$ cat config.mk
export PLATFORM = ihp-sg13g2
export DESIGN_NAME = act_row_streamer
export DESIGN_NICKNAME = d
export VERILOG_FILES = /design/src/rtl/act_pkg.sv /design/src/rtl/act_row_streamer.sv
export SDC_FILE = /design/constraint.sdc
export NUM_CORES = 1
export LEC_CHECK = 0
export BUFFER_PORTS_ARGS = -buffer_cell sg13g2_buf_2
export CAP_MARGIN = 30
export CORE_ASPECT_RATIO = 1.25
export CORE_MARGIN = 17
export CORE_UTILIZATION = 59
export CTS_CLUSTER_SIZE = 8
export DETAILED_ROUTE_END_ITERATION = 12
export PLACE_DENSITY = 0.87
export SLEW_MARGIN = 20
export SYNTH_ARGS = -nofsm -noshare
export SYNTH_HDL_FRONTEND = slang
export SYNTH_SLANG_ARGS = --single-unit
export TNS_END_PERCENT = 100
$ cat constraint.sdc
create_clock -name clk -period 3.43 [get_ports clk]
set_input_delay 0.686 -clock clk [delete_from_list [all_inputs] [get_ports clk]]
set_output_delay 0.686 -clock clk [all_outputs]
set_load 0.05 [all_outputs]
$ cat src/rtl/act_pkg.sv
// Shared constants and state encoding for the activation SRAM path.
// The write-side and CIM driver blocks use the same constants.
package act_pkg;

    localparam int ACT_ROWS   = 32;
    localparam int ACT_ROW_W  = 768;
    localparam int ACT_BEAT_W = 32;
    localparam int ACT_BEATS  = ACT_ROW_W / ACT_BEAT_W;

    // state      | meaning
    // ACT_IDLE   | waiting for start
    // ACT_RD     | SRAM read cycle (ceb low for one cycle)
    // ACT_CAP    | SRAM Q valid, captured into the row buffer
    // ACT_STREAM | presenting beats of the buffered row
    // ACT_FIN    | one-cycle done pulse
    typedef enum logic [2:0] {
        ACT_IDLE   = 3'd0,
        ACT_RD     = 3'd1,
        ACT_CAP    = 3'd2,
        ACT_STREAM = 3'd3,
        ACT_FIN    = 3'd4
    } act_rs_state_t;

endpackage

$ cat src/rtl/act_row_streamer.sv
// Activation row streamer: reads a run of consecutive rows from the
// activation SRAM and streams each row as 32-bit beats over valid/ready.
// Ports:
//   clk, rst_n               clock, async active-low reset
//   start, row_base, row_cnt run command (sampled only when idle)
//   busy, done               run status; done is a one-cycle pulse
//   sram_ceb/web/a_row/q     SRAM read port (read only, web held high)
//   out_valid/ready/data     beat stream
//   out_row, out_beat        source row and beat index of the current beat
//   out_last                 final beat of the final row
module act_row_streamer
    import act_pkg::*;
#(
    parameter int ROW_AW = 5,
    parameter int ROW_W  = 768,
    parameter int BEAT_W = 32
) (
    input  logic              clk,
    input  logic              rst_n,
    input  logic              start,
    input  logic [ROW_AW-1:0] row_base,
    input  logic [ROW_AW:0]   row_cnt,
    output logic              busy,
    output logic              done,
    output logic              sram_ceb,
    output logic              sram_web,
    output logic [ROW_AW-1:0] sram_a_row,
    input  logic [ROW_W-1:0]  sram_q,
    output logic              out_valid,
    input  logic              out_ready,
    output logic [BEAT_W-1:0] out_data,
    output logic [ROW_AW-1:0] out_row,
    output logic [4:0]        out_beat,
    output logic              out_last
);

    localparam int         BEATS     = ROW_W / BEAT_W;
    localparam logic [4:0] LAST_BEAT = 5'(BEATS - 1);

    act_rs_state_t     state_q, state_d;
    logic [ROW_AW-1:0] row_ptr_q, row_ptr_d;
    logic [ROW_AW:0]   rows_left_q, rows_left_d;
    logic [4:0]        beat_q, beat_d;
    logic [ROW_W-1:0]  row_buf_q, row_buf_d;
    logic              xfer;

    assign xfer = (state_q == ACT_STREAM) && out_ready;

    always_ff @(posedge clk or negedge rst_n) begin
        if (!rst_n) begin
            state_q     <= ACT_IDLE;
            row_ptr_q   <= '0;
            rows_left_q <= '0;
            beat_q      <= '0;
            row_buf_q   <= '0;
        end else begin
            state_q     <= state_d;
            row_ptr_q   <= row_ptr_d;
            rows_left_q <= rows_left_d;
            beat_q      <= beat_d;
            row_buf_q   <= row_buf_d;
        end
    end

    always_comb begin
        state_d     = state_q;
        row_ptr_d   = row_ptr_q;
        rows_left_d = rows_left_q;
        beat_d      = beat_q;
        row_buf_d   = row_buf_q;
        case (state_q)
            ACT_IDLE: begin
                if (start) begin
                    row_ptr_d   = row_base;
                    rows_left_d = row_cnt;
                    state_d     = (row_cnt == '0) ? ACT_FIN : ACT_RD;
                end
            end
            ACT_RD: state_d = ACT_CAP;
            ACT_CAP: begin
                // SRAM Q is only valid in this cycle
                row_buf_d = sram_q;
                beat_d    = '0;
                state_d   = ACT_STREAM;
            end
            ACT_STREAM: begin
                if (xfer) begin
                    if (beat_q == LAST_BEAT) begin
                        rows_left_d = rows_left_q - 1'b1;
                        // row pointer wraps naturally at the address width
                        row_ptr_d   = row_ptr_q + 1'b1;
                        state_d     = (rows_left_q == (ROW_AW+1)'(1)) ? ACT_FIN : ACT_RD;
                    end else begin
                        beat_d = beat_q + 1'b1;
                    end
                end
            end
            ACT_FIN: state_d = ACT_IDLE;
            default: state_d = ACT_IDLE;
        endcase
    end

    assign sram_web   = 1'b1;
    assign sram_a_row = row_ptr_q;
    assign out_row    = row_ptr_q;
    assign out_beat   = beat_q;

    always_comb begin
        busy      = 1'b0;
        done      = 1'b0;
        sram_ceb  = 1'b1;
        out_valid = 1'b0;
        out_data  = '0;
        out_last  = 1'b0;
        case (state_q)
            ACT_RD: begin
                busy     = 1'b1;
                sram_ceb = 1'b0;
            end
            ACT_CAP: busy = 1'b1;
            ACT_STREAM: begin
                busy      = 1'b1;
                out_valid = 1'b1;
                out_data  = row_buf_q[beat_q*BEAT_W +: BEAT_W];
                out_last  = (beat_q == LAST_BEAT) && (rows_left_q == (ROW_AW+1)'(1));
            end
            ACT_FIN: done = 1'b1;
            default: ;
        endcase
    end

endmodule
---- Word-level counts from Yosys, hierarchy flattened ----
Cells that the tools add are included.
Widths: inputs -> output; s select.
cells by class
  $add $sub $neg .......................... 3
  equality and inequality tests ........... 10
  shifts and indexed selects .............. 1
  multiplexer cells ....................... 23
  reduce and logical (&&, ||, !) cells .... 10
operators with widths
  kind                 number
  $shiftx 768x11->32   1
  $mux 32              1
  $mux 5               5
  $pmux 5 s2           2
  $mux 6               3
  $mux 3               5
  $pmux 3 s4           1
  $pmux 6 s2           1
  $add 5x1->5 const B  2
  $eq 3x2->1 const B   2
  $eq 6x1->1 const B   1
  $logic_not 6->1      1
  $ne 2x2->1 const B   3
  $reduce_and 3->1     2
  $sub 6x1->6 const B  1
  $eq 5x5->1 const B   1
  $mux 1               5
  $reduce_and 4->1     1
  $reduce_bool 2->1    2
  $eq 3x1->1 const B   1
  $eq 3x3->1 const B   1
  $logic_not 3->1      1
  $reduce_or 3->1      1
  $logic_and 1x1->1    2
  $ne 2x1->1 const B   1
word-level totals
  bits in registers ....................... 787
  output and inout port bits .............. 53

---- Longest topological paths before layout ----
Gate-level depths: netlist of the first run.
  depth in word-level cells ............... 5
  depth in mapped cells ................... 10
  mapped depth without buffers ............ 5

---- Worst setup path after synthesis of the first run ----
OpenSTA, ideal clock, no wires.
  path kind ............................... reg2out
  start point ............................. register beat_q[0] (netlist: out_beat[0])
  end point ............................... output port out_data[28]
  arrival ................................. 1.580 ns
  setup slack ............................. 1.164 ns
  stages on the path, launching flop included .. 7
  buffers on the path ..................... 3
  path through ............................ dfrbpq_1 buf_8 buf_4 buf_2 mux4_1 nand3b_1 nand4_1
between the ends
  longest elaborated chain between the ends .. 2
RTL lines
  element                   RTL line                 RTL
  start: declaration        act_row_streamer.sv:43   logic [4:0] beat_q, beat_d;
  start signal: assignment  act_row_streamer.sv:60   beat_q <= beat_d;
  $shiftx 768x11->32        act_row_streamer.sv:124  out_data = row_buf_q[beat_q*BEAT_W +: BEAT_W];
  $mux 32                   act_row_streamer.sv:115  case (state_q)
  end: declaration          act_row_streamer.sv:31   output logic [BEAT_W-1:0] out_data,
Every way passes these cells.

---- Worst setup path in the final report of the first run ----
  start point ............................. register beat_q[2] (netlist: out_beat[2])
  end point ............................... output port out_data[12]
Same word-level chain as after synthesis.

==> results.md, run 1 <==
* Status: complete, but fails checks
* Violated checks: max-fanout violations
* Yosys Warn Count at 1
* RSZ-0062 raised after global routing: false
* Num CTS Buffers at 116
* Hold Vio Cnt, Final at 0
* Worst-skew pair later-pin latency at 370 ps
* Synth unique cells at 35
* Setup Viol. Count Final at 0
* Worst hold path endpoint: rows_left_q[5]$_DFFE_PN0P_
* Worst clock skew at 24.5 ps
* DRC Markers at 0
* Setup TNS at 0 ps
* CTS tree: done
* Post-route core utilization at 72.3%
* Fin crit share at 89.4%
* Layout cell share with drive strength beyond 1 at 27.5%
* CTS Hold Buffers Added at 0
* Yosys reg bits at 787
* Total number of vias at 27,000
* Post-DP Area at 0.0743 mm2
* Post-Syn Area at 0.0664 mm2
* Final Max Tran Viols at 0
* Die height at 409 um
* Antenna violations before repair at 2
* Reg2reg path depth at 7
* Fill cell count at 4,020
* Antenna diode count at 0
* Vias in the first global route at 28,100
* Worst slew margin at 53.3%
* Max-fanout violation count at 1
* Clock sinks at 787
* Synth Flop Type: dfrbpq_1
* Fmax at 0.326 GHz
* Cell Count, Final, Fillers Out at 3,699
* Io pins at 836
* Hold Crit Depth at 2
* Metal4 Routed Length at 9410 um
* Max stage delay on crit path at 280 ps
* Initial Utilization at 59.9%
* Area fraction of the dominant cell type after synthesis at 58.0%
* Total grt overflow at 0
* Pwr Density at 356 mW/mm2
* Root buffer cell: buf_16
* Port bufs at 834
* Yosys top cell by area: dfrbpq_1
* Crit-path max FO at 8
* Syn Inst Count at 2,505
* Top cells by count, synth: mux2_1, dfrbpq_1, o21ai_1
* Row count at 98
* Final instance area at 0.0802 mm2
* Synth top area cells: dfrbpq_1, mux2_1, mux4_1
* Syn_nets at 3,288
* Worst-path cell chain: buf_1, buf_1, buf_1, buf_1, mux4_1, a22oi_1, nand3_1, buf_2
* DIE AREA at 0.137 mm2
* First-pass GRT wire length at 251,000 um
* R2r setup slk at 1030 ps
* Most frequent cell on the critical path: buf_1
* Avg Synthesized Cell Area at 26.5 um2
* Chip Width at 334 um
* Clk slew on worst S/H paths at 30 ps
* Slowest stage cell, crit path: buf_1
* Worst Setup Start Kind: flop
* Worst Tran Pin Value at 1170 ps
* DRT Pass-1 Iters at 5
* Vias per cell at 7.29
* WP data arrival at 2380 ps
* Most frequent cell after synthesis: mux2_1
* Total core area at 0.111 mm2
* Kind of critical path: reg2out
* Dpl cells at 3,569
* P&R area growth vs syn at 20.8%
* Post-cts resize count at 0
* Critical Path End Type: output pin
* Postcts setup bufs at 0
* Sequential share of the synthesized area at 58.0%
* Max-Cap Viols at 0
* Final antenna-violating net count at 0
* Tap cells at 0
* DRT Metal2 WL at 87,500 um
* Leak at 2700 nW
* Max Buffers Root-to-Sink at 3
* Detail Placement HPWL at 145,000 um
* Min-delay src: rows_left_q[5]$_DFFE_PN0P_
* Final WL at 181,000 um
* RePlAce Congestion at 0.659
* H-tree level count at 4
* Metal3 WL at 82,300 um
* All-Layer GR Usage at 16.7%
* Violation count after the first detailed-routing iteration at 2,080
* FF-to-FF Start: state_q[2]$_DFFE_PN0P_
* Worst VDD drop at 8.53 mV
* Final min period at 3060 ps
* Nets at 4,470
* CP Buf/Inv Count at 5
* Largest net degree at the start of global routing at 17
* Worst flop-to-flop path endpoint: row_buf_q[87]$_DFFE_PN0P_
* Post-DR wirelength/cell at 49.0 um
* Critical path's top delay family: buffers and inverters
* Worst EP required at 2740 ps
* HP Class: reg2reg
-- metrics by stage --
stage | worst slack, ps | power [mW] | hold slack, ps
2_1_floorplan | 1160 | 17.7 | 271
5_1_grt | 109 | 29.2 | 321
6_report | 365 | 28.6 | 304
4_1_cts | 205 | 28.5 | 299
3_3_place_gp | 704 | 20.1 | 283
3_5_place_dp | 653 | 20.2 | 292
-- worst register-to-register path: stages, from the launching register on --
cell and delay (ps):
dfrbpq_1 220, nand2b_2 150, nor2_1 880, buf_2 340, buf_1 120, buf_1 170
buf_1 210, mux2_1 200
-- metal layers --
metal   part of all wire [%]  track usage, %
Metal2                    48            39.6
Metal3                    45            26.9
Metal4                   5.2           0.982
Metal5                   1.1           0.623
-- cell type report --
type | instances | area, um2 | share of cell area [%]
sequential | 787 | 38600 | 48.1
multi-input combinational | 1493 | 24700 | 30.8
timing repair buffer | 1275 | 11000 | 13.7
clock buffer | 130 | 5900 | 7.35
inverter | 13 | 74.4 | 0.0927
tie | 1 | 7.26 | 0.00905
-- how the worst max path moves through the flow --
stage / startpoint / endpoint / cells after the start
finish: out_beat[2]$_DFFE_PN0P_ / out_data[12] / 8
global route: out_beat[1]$_DFFE_PN0P_ / out_data[29] / 9
CTS: out_beat[1]$_DFFE_PN0P_ / out_data[29] / 9
detailed placement: out_beat[1]$_DFFE_PN0P_ / out_data[29] / 9
global placement: out_beat[1]$_DFFE_PN0P_ / out_data[29] / 9
floorplan: out_beat[0]$_DFFE_PN0P_ / out_data[28] / 6
-- state kept, by name (all words and copies together), names as in the netlist --
register	cells
state_q	3
out_beat	5
row_buf_q	768
out_row	5
rows_left_q	6
-- kinds of logic (layout without fill, tap and decap cells) --
group	Yosys count	after routing	share of synthesized area, %
muxes	929	929	29.2
DFF	787	787	58.0
and+or+nand+nor	298	298	4.04
AOI/OAI and AO/OA	263	263	3.90
buffers and inverters	224	1418	4.72
xor gates and xnor gates	3	3	0.0656
other	1	1	0.0109
-- power breakdown --
part / switching, mW / internal, mW / total (mW)
logic: 4.36 / 3.05 / 7.41
registers: 0.236 / 12.6 / 12.9
clock network: 2.79 / 5.49 / 8.29
total: 7.39 / 21.2 / 28.6
-- cells in the final DEF (no fill, tap or decap), drive strengths merged, types with 6 or more instances in the layout --
| master | synthesis | layout |
|---|---|---|
| mux4 | 128 | 128 |
| inv | 13 | 13 |
| nand2b | 132 | 132 |
| mux2 | 801 | 801 |
| nand2 | 39 | 39 |
| a21oi | 12 | 12 |
| nor3 | 6 | 6 |
| a22oi | 103 | 103 |
| nor2 | 13 | 13 |
| buf | 211 | 1405 |
| nand3 | 78 | 78 |
| dfrbpq | 787 | 787 |
| o21ai | 144 | 144 |
No activity file was read; power rests on OpenSTA's default activity.
==> inputs of run 2 (changes only) <==
CORE_UTILIZATION = 40   (was 59)
PLACE_DENSITY = default   (was 0.87)
==> results.md, run 2 (same netlist as run 1, synthesis figures left out) <==
* Status: complete, but fails checks
* Violated checks: max-fanout violations
* Worst slew margin at 75.4% (+22 points)
* Worst flop-to-flop path endpoint: row_buf_q[629]$_DFFE_PN0P_
* Io pins at 836 (unchanged)
* Post-cts resize count at 0 (unchanged)
* Final worst setup slack at 337 ps (-27.6 ps)
* Worst clock skew at 6.15 ps (-18.4 ps)
* RePlAce Congestion at 0.627 (-4.9%)
* RSZ-0062 raised after global routing: false
* Layout cell share with drive strength beyond 1 at 27.5% (-0.045 points)
* P&R area growth vs syn at 20.4%
* Antenna diode count at 0 (unchanged)
* DRC Markers at 0 (unchanged)
* Leak at 5970 nW (+120%)
* Vias per cell at 6.83 (-6.3%)
* Total number of vias at 25,000 (-7.2%)
* Initial Utilization at 40.2% (-20 points)
* First-pass GRT wire length at 248,000 um (-1.5%)
* Setup Viol. Count Final at 0 (unchanged)
* Root buffer cell: buf_16
* Largest net degree at the start of global routing at 17 (unchanged)
* All-Layer GR Usage at 11.8% (-4.9 points)
* Detail Placement HPWL at 155,000 um (+6.9%)
* Max-fanout violation count at 1 (unchanged)
* Max Buffers Root-to-Sink at 3 (unchanged)
* Nets at 4,436 (-0.76%)
* Crit-path max FO at 8 (unchanged)
* Tap cells at 0 (unchanged)
* Worst VDD drop at 7.46 mV (-13%)
* Regs by FF count: row_buf_q x768, rows_left_q x6
* Post-Place Setup Slack at 603 ps (-49.5 ps)
* Most frequent cells in the layout: buf_2, mux2_1, dfrbpq_1
* FF-to-FF Start: state_q[1]$_DFFE_PN0P_
* Worst Setup Start Kind: flop
* Final WL at 184,000 um (+1.3%)
* Post-DP Area at 0.0741 mm2 (-0.34%)
* CTS tree: done
* Kind of critical path: reg2out
* DRT Pass-1 Iters at 5 (unchanged)
* Final antenna-violating net count at 0 (unchanged)
* Critical Path Start: out_beat[2]$_DFFE_PN0P_
* Max reg flops at 768 (unchanged)
* Final Max Tran Viols at 0 (unchanged)
* Die height at 490 um (+20%)
* Violation count after the first detailed-routing iteration at 1,850 (-11%)
* Worst EP required at 2740 ps (about the same)
* H-tree level count at 4 (unchanged)
* Post-DR wirelength/cell at 50.1 um (+2.2%)
* Critical Path End Type: output pin
* Setup crit end: out_data[31]
* Register bank with the most flops: row_buf_q
* Pwr Density at 357 mW/mm2 (+0.22%)
* Postcts setup bufs at 0 (unchanged)
* Final min period at 3090 ps (+27.6 ps)
* Clock sinks at 787 (unchanged)
* CTS Hold Buffers Added at 0 (unchanged)
* Fmax at 0.323 GHz (-0.89%)
* Final instance area at 0.0800 mm2 (-0.32%)
* Total core area at 0.165 mm2 (+49%)
* Fin crit share at 90.2% (+0.81 points)
* Clk slew on worst S/H paths at 20 ps (about the same)
* Row count at 120 (+22%)
* DIE AREA at 0.195 mm2 (+43%)
* Setup TNS at 0 ps (unchanged)
* WP data arrival at 2410 ps (+30 ps)
* Chip Width at 398 um (+19%)
* Worst-skew pair later-pin latency at 360 ps (about the same)
* Worst Tran Pin Value at 616 ps (-555 ps)
* Antenna violations before repair at 4 (+2)
* Num CTS Buffers at 116 (unchanged)
* Hold Vio Cnt, Final at 0 (unchanged)
* R2r setup slk at 1540 ps (+510 ps)
* Max-Cap Viols at 0 (unchanged)
* Port bufs at 834 (unchanged)
* Commonest non-fill, non-tap cell in the layout: buf_2
* HP Class: reg2reg
* Reg2reg path depth at 9 (+2)
* Total grt overflow at 0 (unchanged)
* Vias in the first global route at 26,900 (-4.1%)
run 2: changes by cell type in the layout (fill, tap and decap cells not counted), sizes merged:
cell and change:
buf -34
run 2: worst min-delay path by stage:
stage / from / to / slack [ps] / cells after the start
6_report: rows_left_q[5]$_DFFE_PN0P_ / rows_left_q[5]$_DFFE_PN0P_ / 300 / 2
5_1_grt: rows_left_q[5]$_DFFE_PN0P_ / rows_left_q[5]$_DFFE_PN0P_ / 310 / 2
4_1_cts: rows_left_q[5]$_DFFE_PN0P_ / rows_left_q[5]$_DFFE_PN0P_ / 290 / 2
3_5_place_dp: rows_left_q[5]$_DFFE_PN0P_ / rows_left_q[5]$_DFFE_PN0P_ / 290 / 2
3_3_place_gp: rows_left_q[5]$_DFFE_PN0P_ / rows_left_q[5]$_DFFE_PN0P_ / 290 / 2
2_1_floorplan: rows_left_q[5]$_DFFE_PN0P_ / rows_left_q[5]$_DFFE_PN0P_ / 270 / 2
run 2: area by class of cell:
| type | instances | area [um2] |
|---|---|---|
| fill | 8893 | 85100 |
| sequential | 787 | 38600 |
| inverter | 13 | 74.4 |
| timing repair buffer | 1241 | 10700 |
| tie | 1 | 7.26 |
| clock buffer | 130 | 5900 |
| multi-input combinational | 1493 | 24700 |
run 2: worst max-delay path, stage by stage (launching register included):
cell,delay (ps)
dfrbpq_1,250
buf_1,250
buf_1,400
buf_1,380
mux2_1,280
nand2_1,60
nand3_1,220
buf_2,210
run 2: metal layers:
| metal | part of all wire [%] | vias to the layer above | wire length [um] | global-route usage [%] |
|---|---|---|---|---|
| Metal1 | - | 12300 | - | - |
| Metal2 | 53 | 12100 | 98100 | 29.8 |
| Metal3 | 43 | 595 | 78800 | 18.1 |
| Metal4 | 3.6 | 6 | 6670 | 0.493 |
| Metal5 | 0.020 | - | 36 | 0 |
run 2: power by group:
group          switching (mW)  internal [mW]
clock                    2.78           5.49
combinational            4.31           3.07
sequential              0.242           12.6
total                    7.34           21.2
run 2: through the flow:
stage	hold slack (ps)	total power, mW	instances	util [%]
floorplan	271	17.7	2505	-
global placement	287	20.4	3535	44.9
detailed placement	286	20.4	3535	44.9
CTS	294	28.7	3665	48.5
global route	313	29.4	3665	48.5
finish	296	28.5	3665	48.5
==> inputs of run 3 (changes only) <==
CORE_MARGIN = 25   (was 17)
==> results.md, run 3 (same netlist as run 1, synthesis figures left out) <==
* CTS Hold Buffers Added at 0 (unchanged)
* Global route hottest layer: Metal2
* Regs by FF count: row_buf_q x768, rows_left_q x6
* Max Buffers Root-to-Sink at 3 (unchanged)
* Num CTS Buffers at 116 (unchanged)
* Most frequent cell on the critical path: buf_1
* Detail Placement HPWL at 162,000 um (+4.8%)
* Total grt overflow at 0 (unchanged)
* Max-Cap Viols at 0 (unchanged)
* Clk slew on worst S/H paths at 30 ps (about the same)
* Metal2 Track Usage GR at 29.0% (-0.73 points)
* Grt Metal4 use at 0.481% (-0.012 points)
* Max reg flops at 768 (unchanged)
* Vias per cell at 6.80 (-0.42%)
* WP data arrival at 2440 ps (+30 ps)
* Grt Metal3 use at 17.3% (-0.87 points)
* Commonest non-fill, non-tap cell in the layout: buf_2
* R2r setup slk at 1390 ps (-150 ps)
* Worst EP required at 2740 ps (about the same)
* Worst-path cell chain: buf_1, buf_1, buf_1, mux4_1, a22oi_1, nand3_1, buf_2
* Max-fanout violation count at 1 (unchanged)
* Worst slew margin at 76.6% (+1.2 points)
* Die height at 506 um (+3.3%)
* Fmax at 0.320 GHz (-1.0%)
* Layout cell share with drive strength beyond 1 at 27.9% (+0.45 points)
* Fill cell count at 9,000 (+1.2%)
* Dpl cells at 3,551 (+0.45%)
* P&R area growth vs syn at 20.6%
* Largest net degree at the start of global routing at 17 (unchanged)
* Min-delay src: rows_left_q[5]$_DFFE_PN0P_
* Chip Width at 414 um (+4.0%)
* FF-to-FF Start: state_q[2]$_DFFE_PN0P_
* Root buffer cell: buf_16
* Kind of critical path: reg2out
* Vias in the first global route at 26,700 (-0.62%)
* Status: complete, but fails checks
* Antenna violations before repair at 1 (-3)
* Cell Count, Final, Fillers Out at 3,681 (+0.44%)
* Worst flop-to-flop path endpoint: row_buf_q[86]$_DFFE_PN0P_
* Worst Setup Start Kind: flop
* Violated checks: max-fanout violations
* Io pins at 836 (unchanged)
* All-Layer GR Usage at 11.4% (-0.40 points)
* Antenna diode count at 0 (unchanged)
* Final WL at 190,000 um (+3.8%)
* H-tree level count at 4 (unchanged)
* Slowest stage cell, crit path: a22oi_1
* DRC Markers at 0 (unchanged)
* Leak at 5950 nW (-0.32%)
* Port bufs at 834 (unchanged)
* Total number of vias at 25,000 (+0.012%)
* Setup Viol. Count Final at 0 (unchanged)
* Worst clock skew at 8.86 ps (+2.71 ps)
* Final min period at 3120 ps (+31.6 ps)
* Reg2reg path depth at 7 (-2)
* Total core area at 0.165 mm2 (unchanged)
* CTS tree: done
* Pwr Density at 357 mW/mm2 (about the same)
* Tap cells at 0 (unchanged)
* Max stage delay on crit path at 390 ps (about the same)
* Postcts setup bufs at 0 (unchanged)
* Worst hold path endpoint: rows_left_q[5]$_DFFE_PN0P_
* Most frequent cells in the layout: buf_2, mux2_1, dfrbpq_1
* Crit-path max FO at 8 (unchanged)
* Register bank with the most flops: row_buf_q
* Initial Utilization at 40.2% (unchanged)
* Hold Crit Depth at 2 (unchanged)
* Hold_ws at 300 ps (+4.01 ps)
* Violation count after the first detailed-routing iteration at 1,987 (+7.4%)
* DRT Pass-1 Iters at 5 (unchanged)
* Worst VDD drop at 11.8 mV (+59%)
* DIE AREA at 0.210 mm2 (+7.4%)
* Worst Tran Pin Value at 587 ps (-28.9 ps)
* RSZ-0062 raised after global routing: false
* Post-cts resize count at 0 (unchanged)
* RePlAce Congestion at 0.631 (+0.65%)
* Fin crit share at 91.1% (+0.92 points)
* Post-DR wirelength/cell at 51.7 um (+3.3%)
* Final antenna-violating net count at 0 (unchanged)
* Critical Path End Type: output pin
* Final Max Tran Viols at 0 (unchanged)
* First-pass GRT wire length at 254,000 um (+2.6%)
* Setup TNS at 0 ps (unchanged)
* HP Class: reg2reg
* Clock sinks at 787 (unchanged)
* Nets at 4,452 (+0.36%)
* Hold Vio Cnt, Final at 0 (unchanged)
* Worst-skew pair later-pin latency at 360 ps (about the same)
* Row count at 120 (unchanged)
## run 3: critical path: cells and delay by family, from the launching register on
| kind | cells | cell delay (ps) |
|---|---|---|
| multiplexers | 1 | 190 |
| flip-flops | 1 | 290 |
| AO/OA/AOI/OAI | 1 | 390 |
| buffers and inverters | 4 | 870 |
| AND/OR/NAND/NOR | 1 | 340 |
## run 3: area by class of cell
| class | instances | area [um2] | area share [%] |
|---|---|---|---|
| clock buffers | 130 | 5900 | 7.36 |
| inverters | 13 | 74.4 | 0.0929 |
| multi-input cells | 1493 | 24700 | 30.9 |
| flip-flops and latches | 787 | 38600 | 48.1 |
| tie cells | 1 | 7.26 | 0.00906 |
| repair buffers | 1257 | 10800 | 13.5 |
## run 3: worst max-delay path by stage
stage,start,endpoint,slack (ps)
floorplan,out_beat[0]$_DFFE_PN0P_,out_data[28],1160
finish,out_beat[2]$_DFFE_PN0P_,out_data[18],310
global placement,out_beat[0]$_DFFE_PN0P_,out_data[18],570
global route,state_q[1]$_DFFE_PN0P_,out_data[4],2
detailed placement,out_beat[0]$_DFFE_PN0P_,out_data[18],530
CTS,out_beat[0]$_DFFE_PN0P_,out_data[18],90
## run 3: power breakdown
part           internal, mW  switching (mW)  total, mW
Combinational          3.05            4.35       7.40
Sequential             12.6           0.243       12.9
Clock                  5.49            2.80       8.29
## run 3: routing by layer
metal / up-vias / wire length [um]
Metal1: 12400 / -
Metal2: 12100 / 104000
Metal5: - / 14
Metal3: 578 / 80400
Metal4: 2 / 6390
## run 3: metrics by stage
step	power (mW)	area, um2	utilization (%)	setup WS (ps)
2_1_floorplan	17.7	66400	-	1160
3_3_place_gp	20.4	74200	45.0	570
3_5_place_dp	20.5	74200	45.0	526
4_1_cts	28.7	80100	48.5	86.9
5_1_grt	29.5	80100	48.5	1.95
6_report	28.6	80100	48.5	306
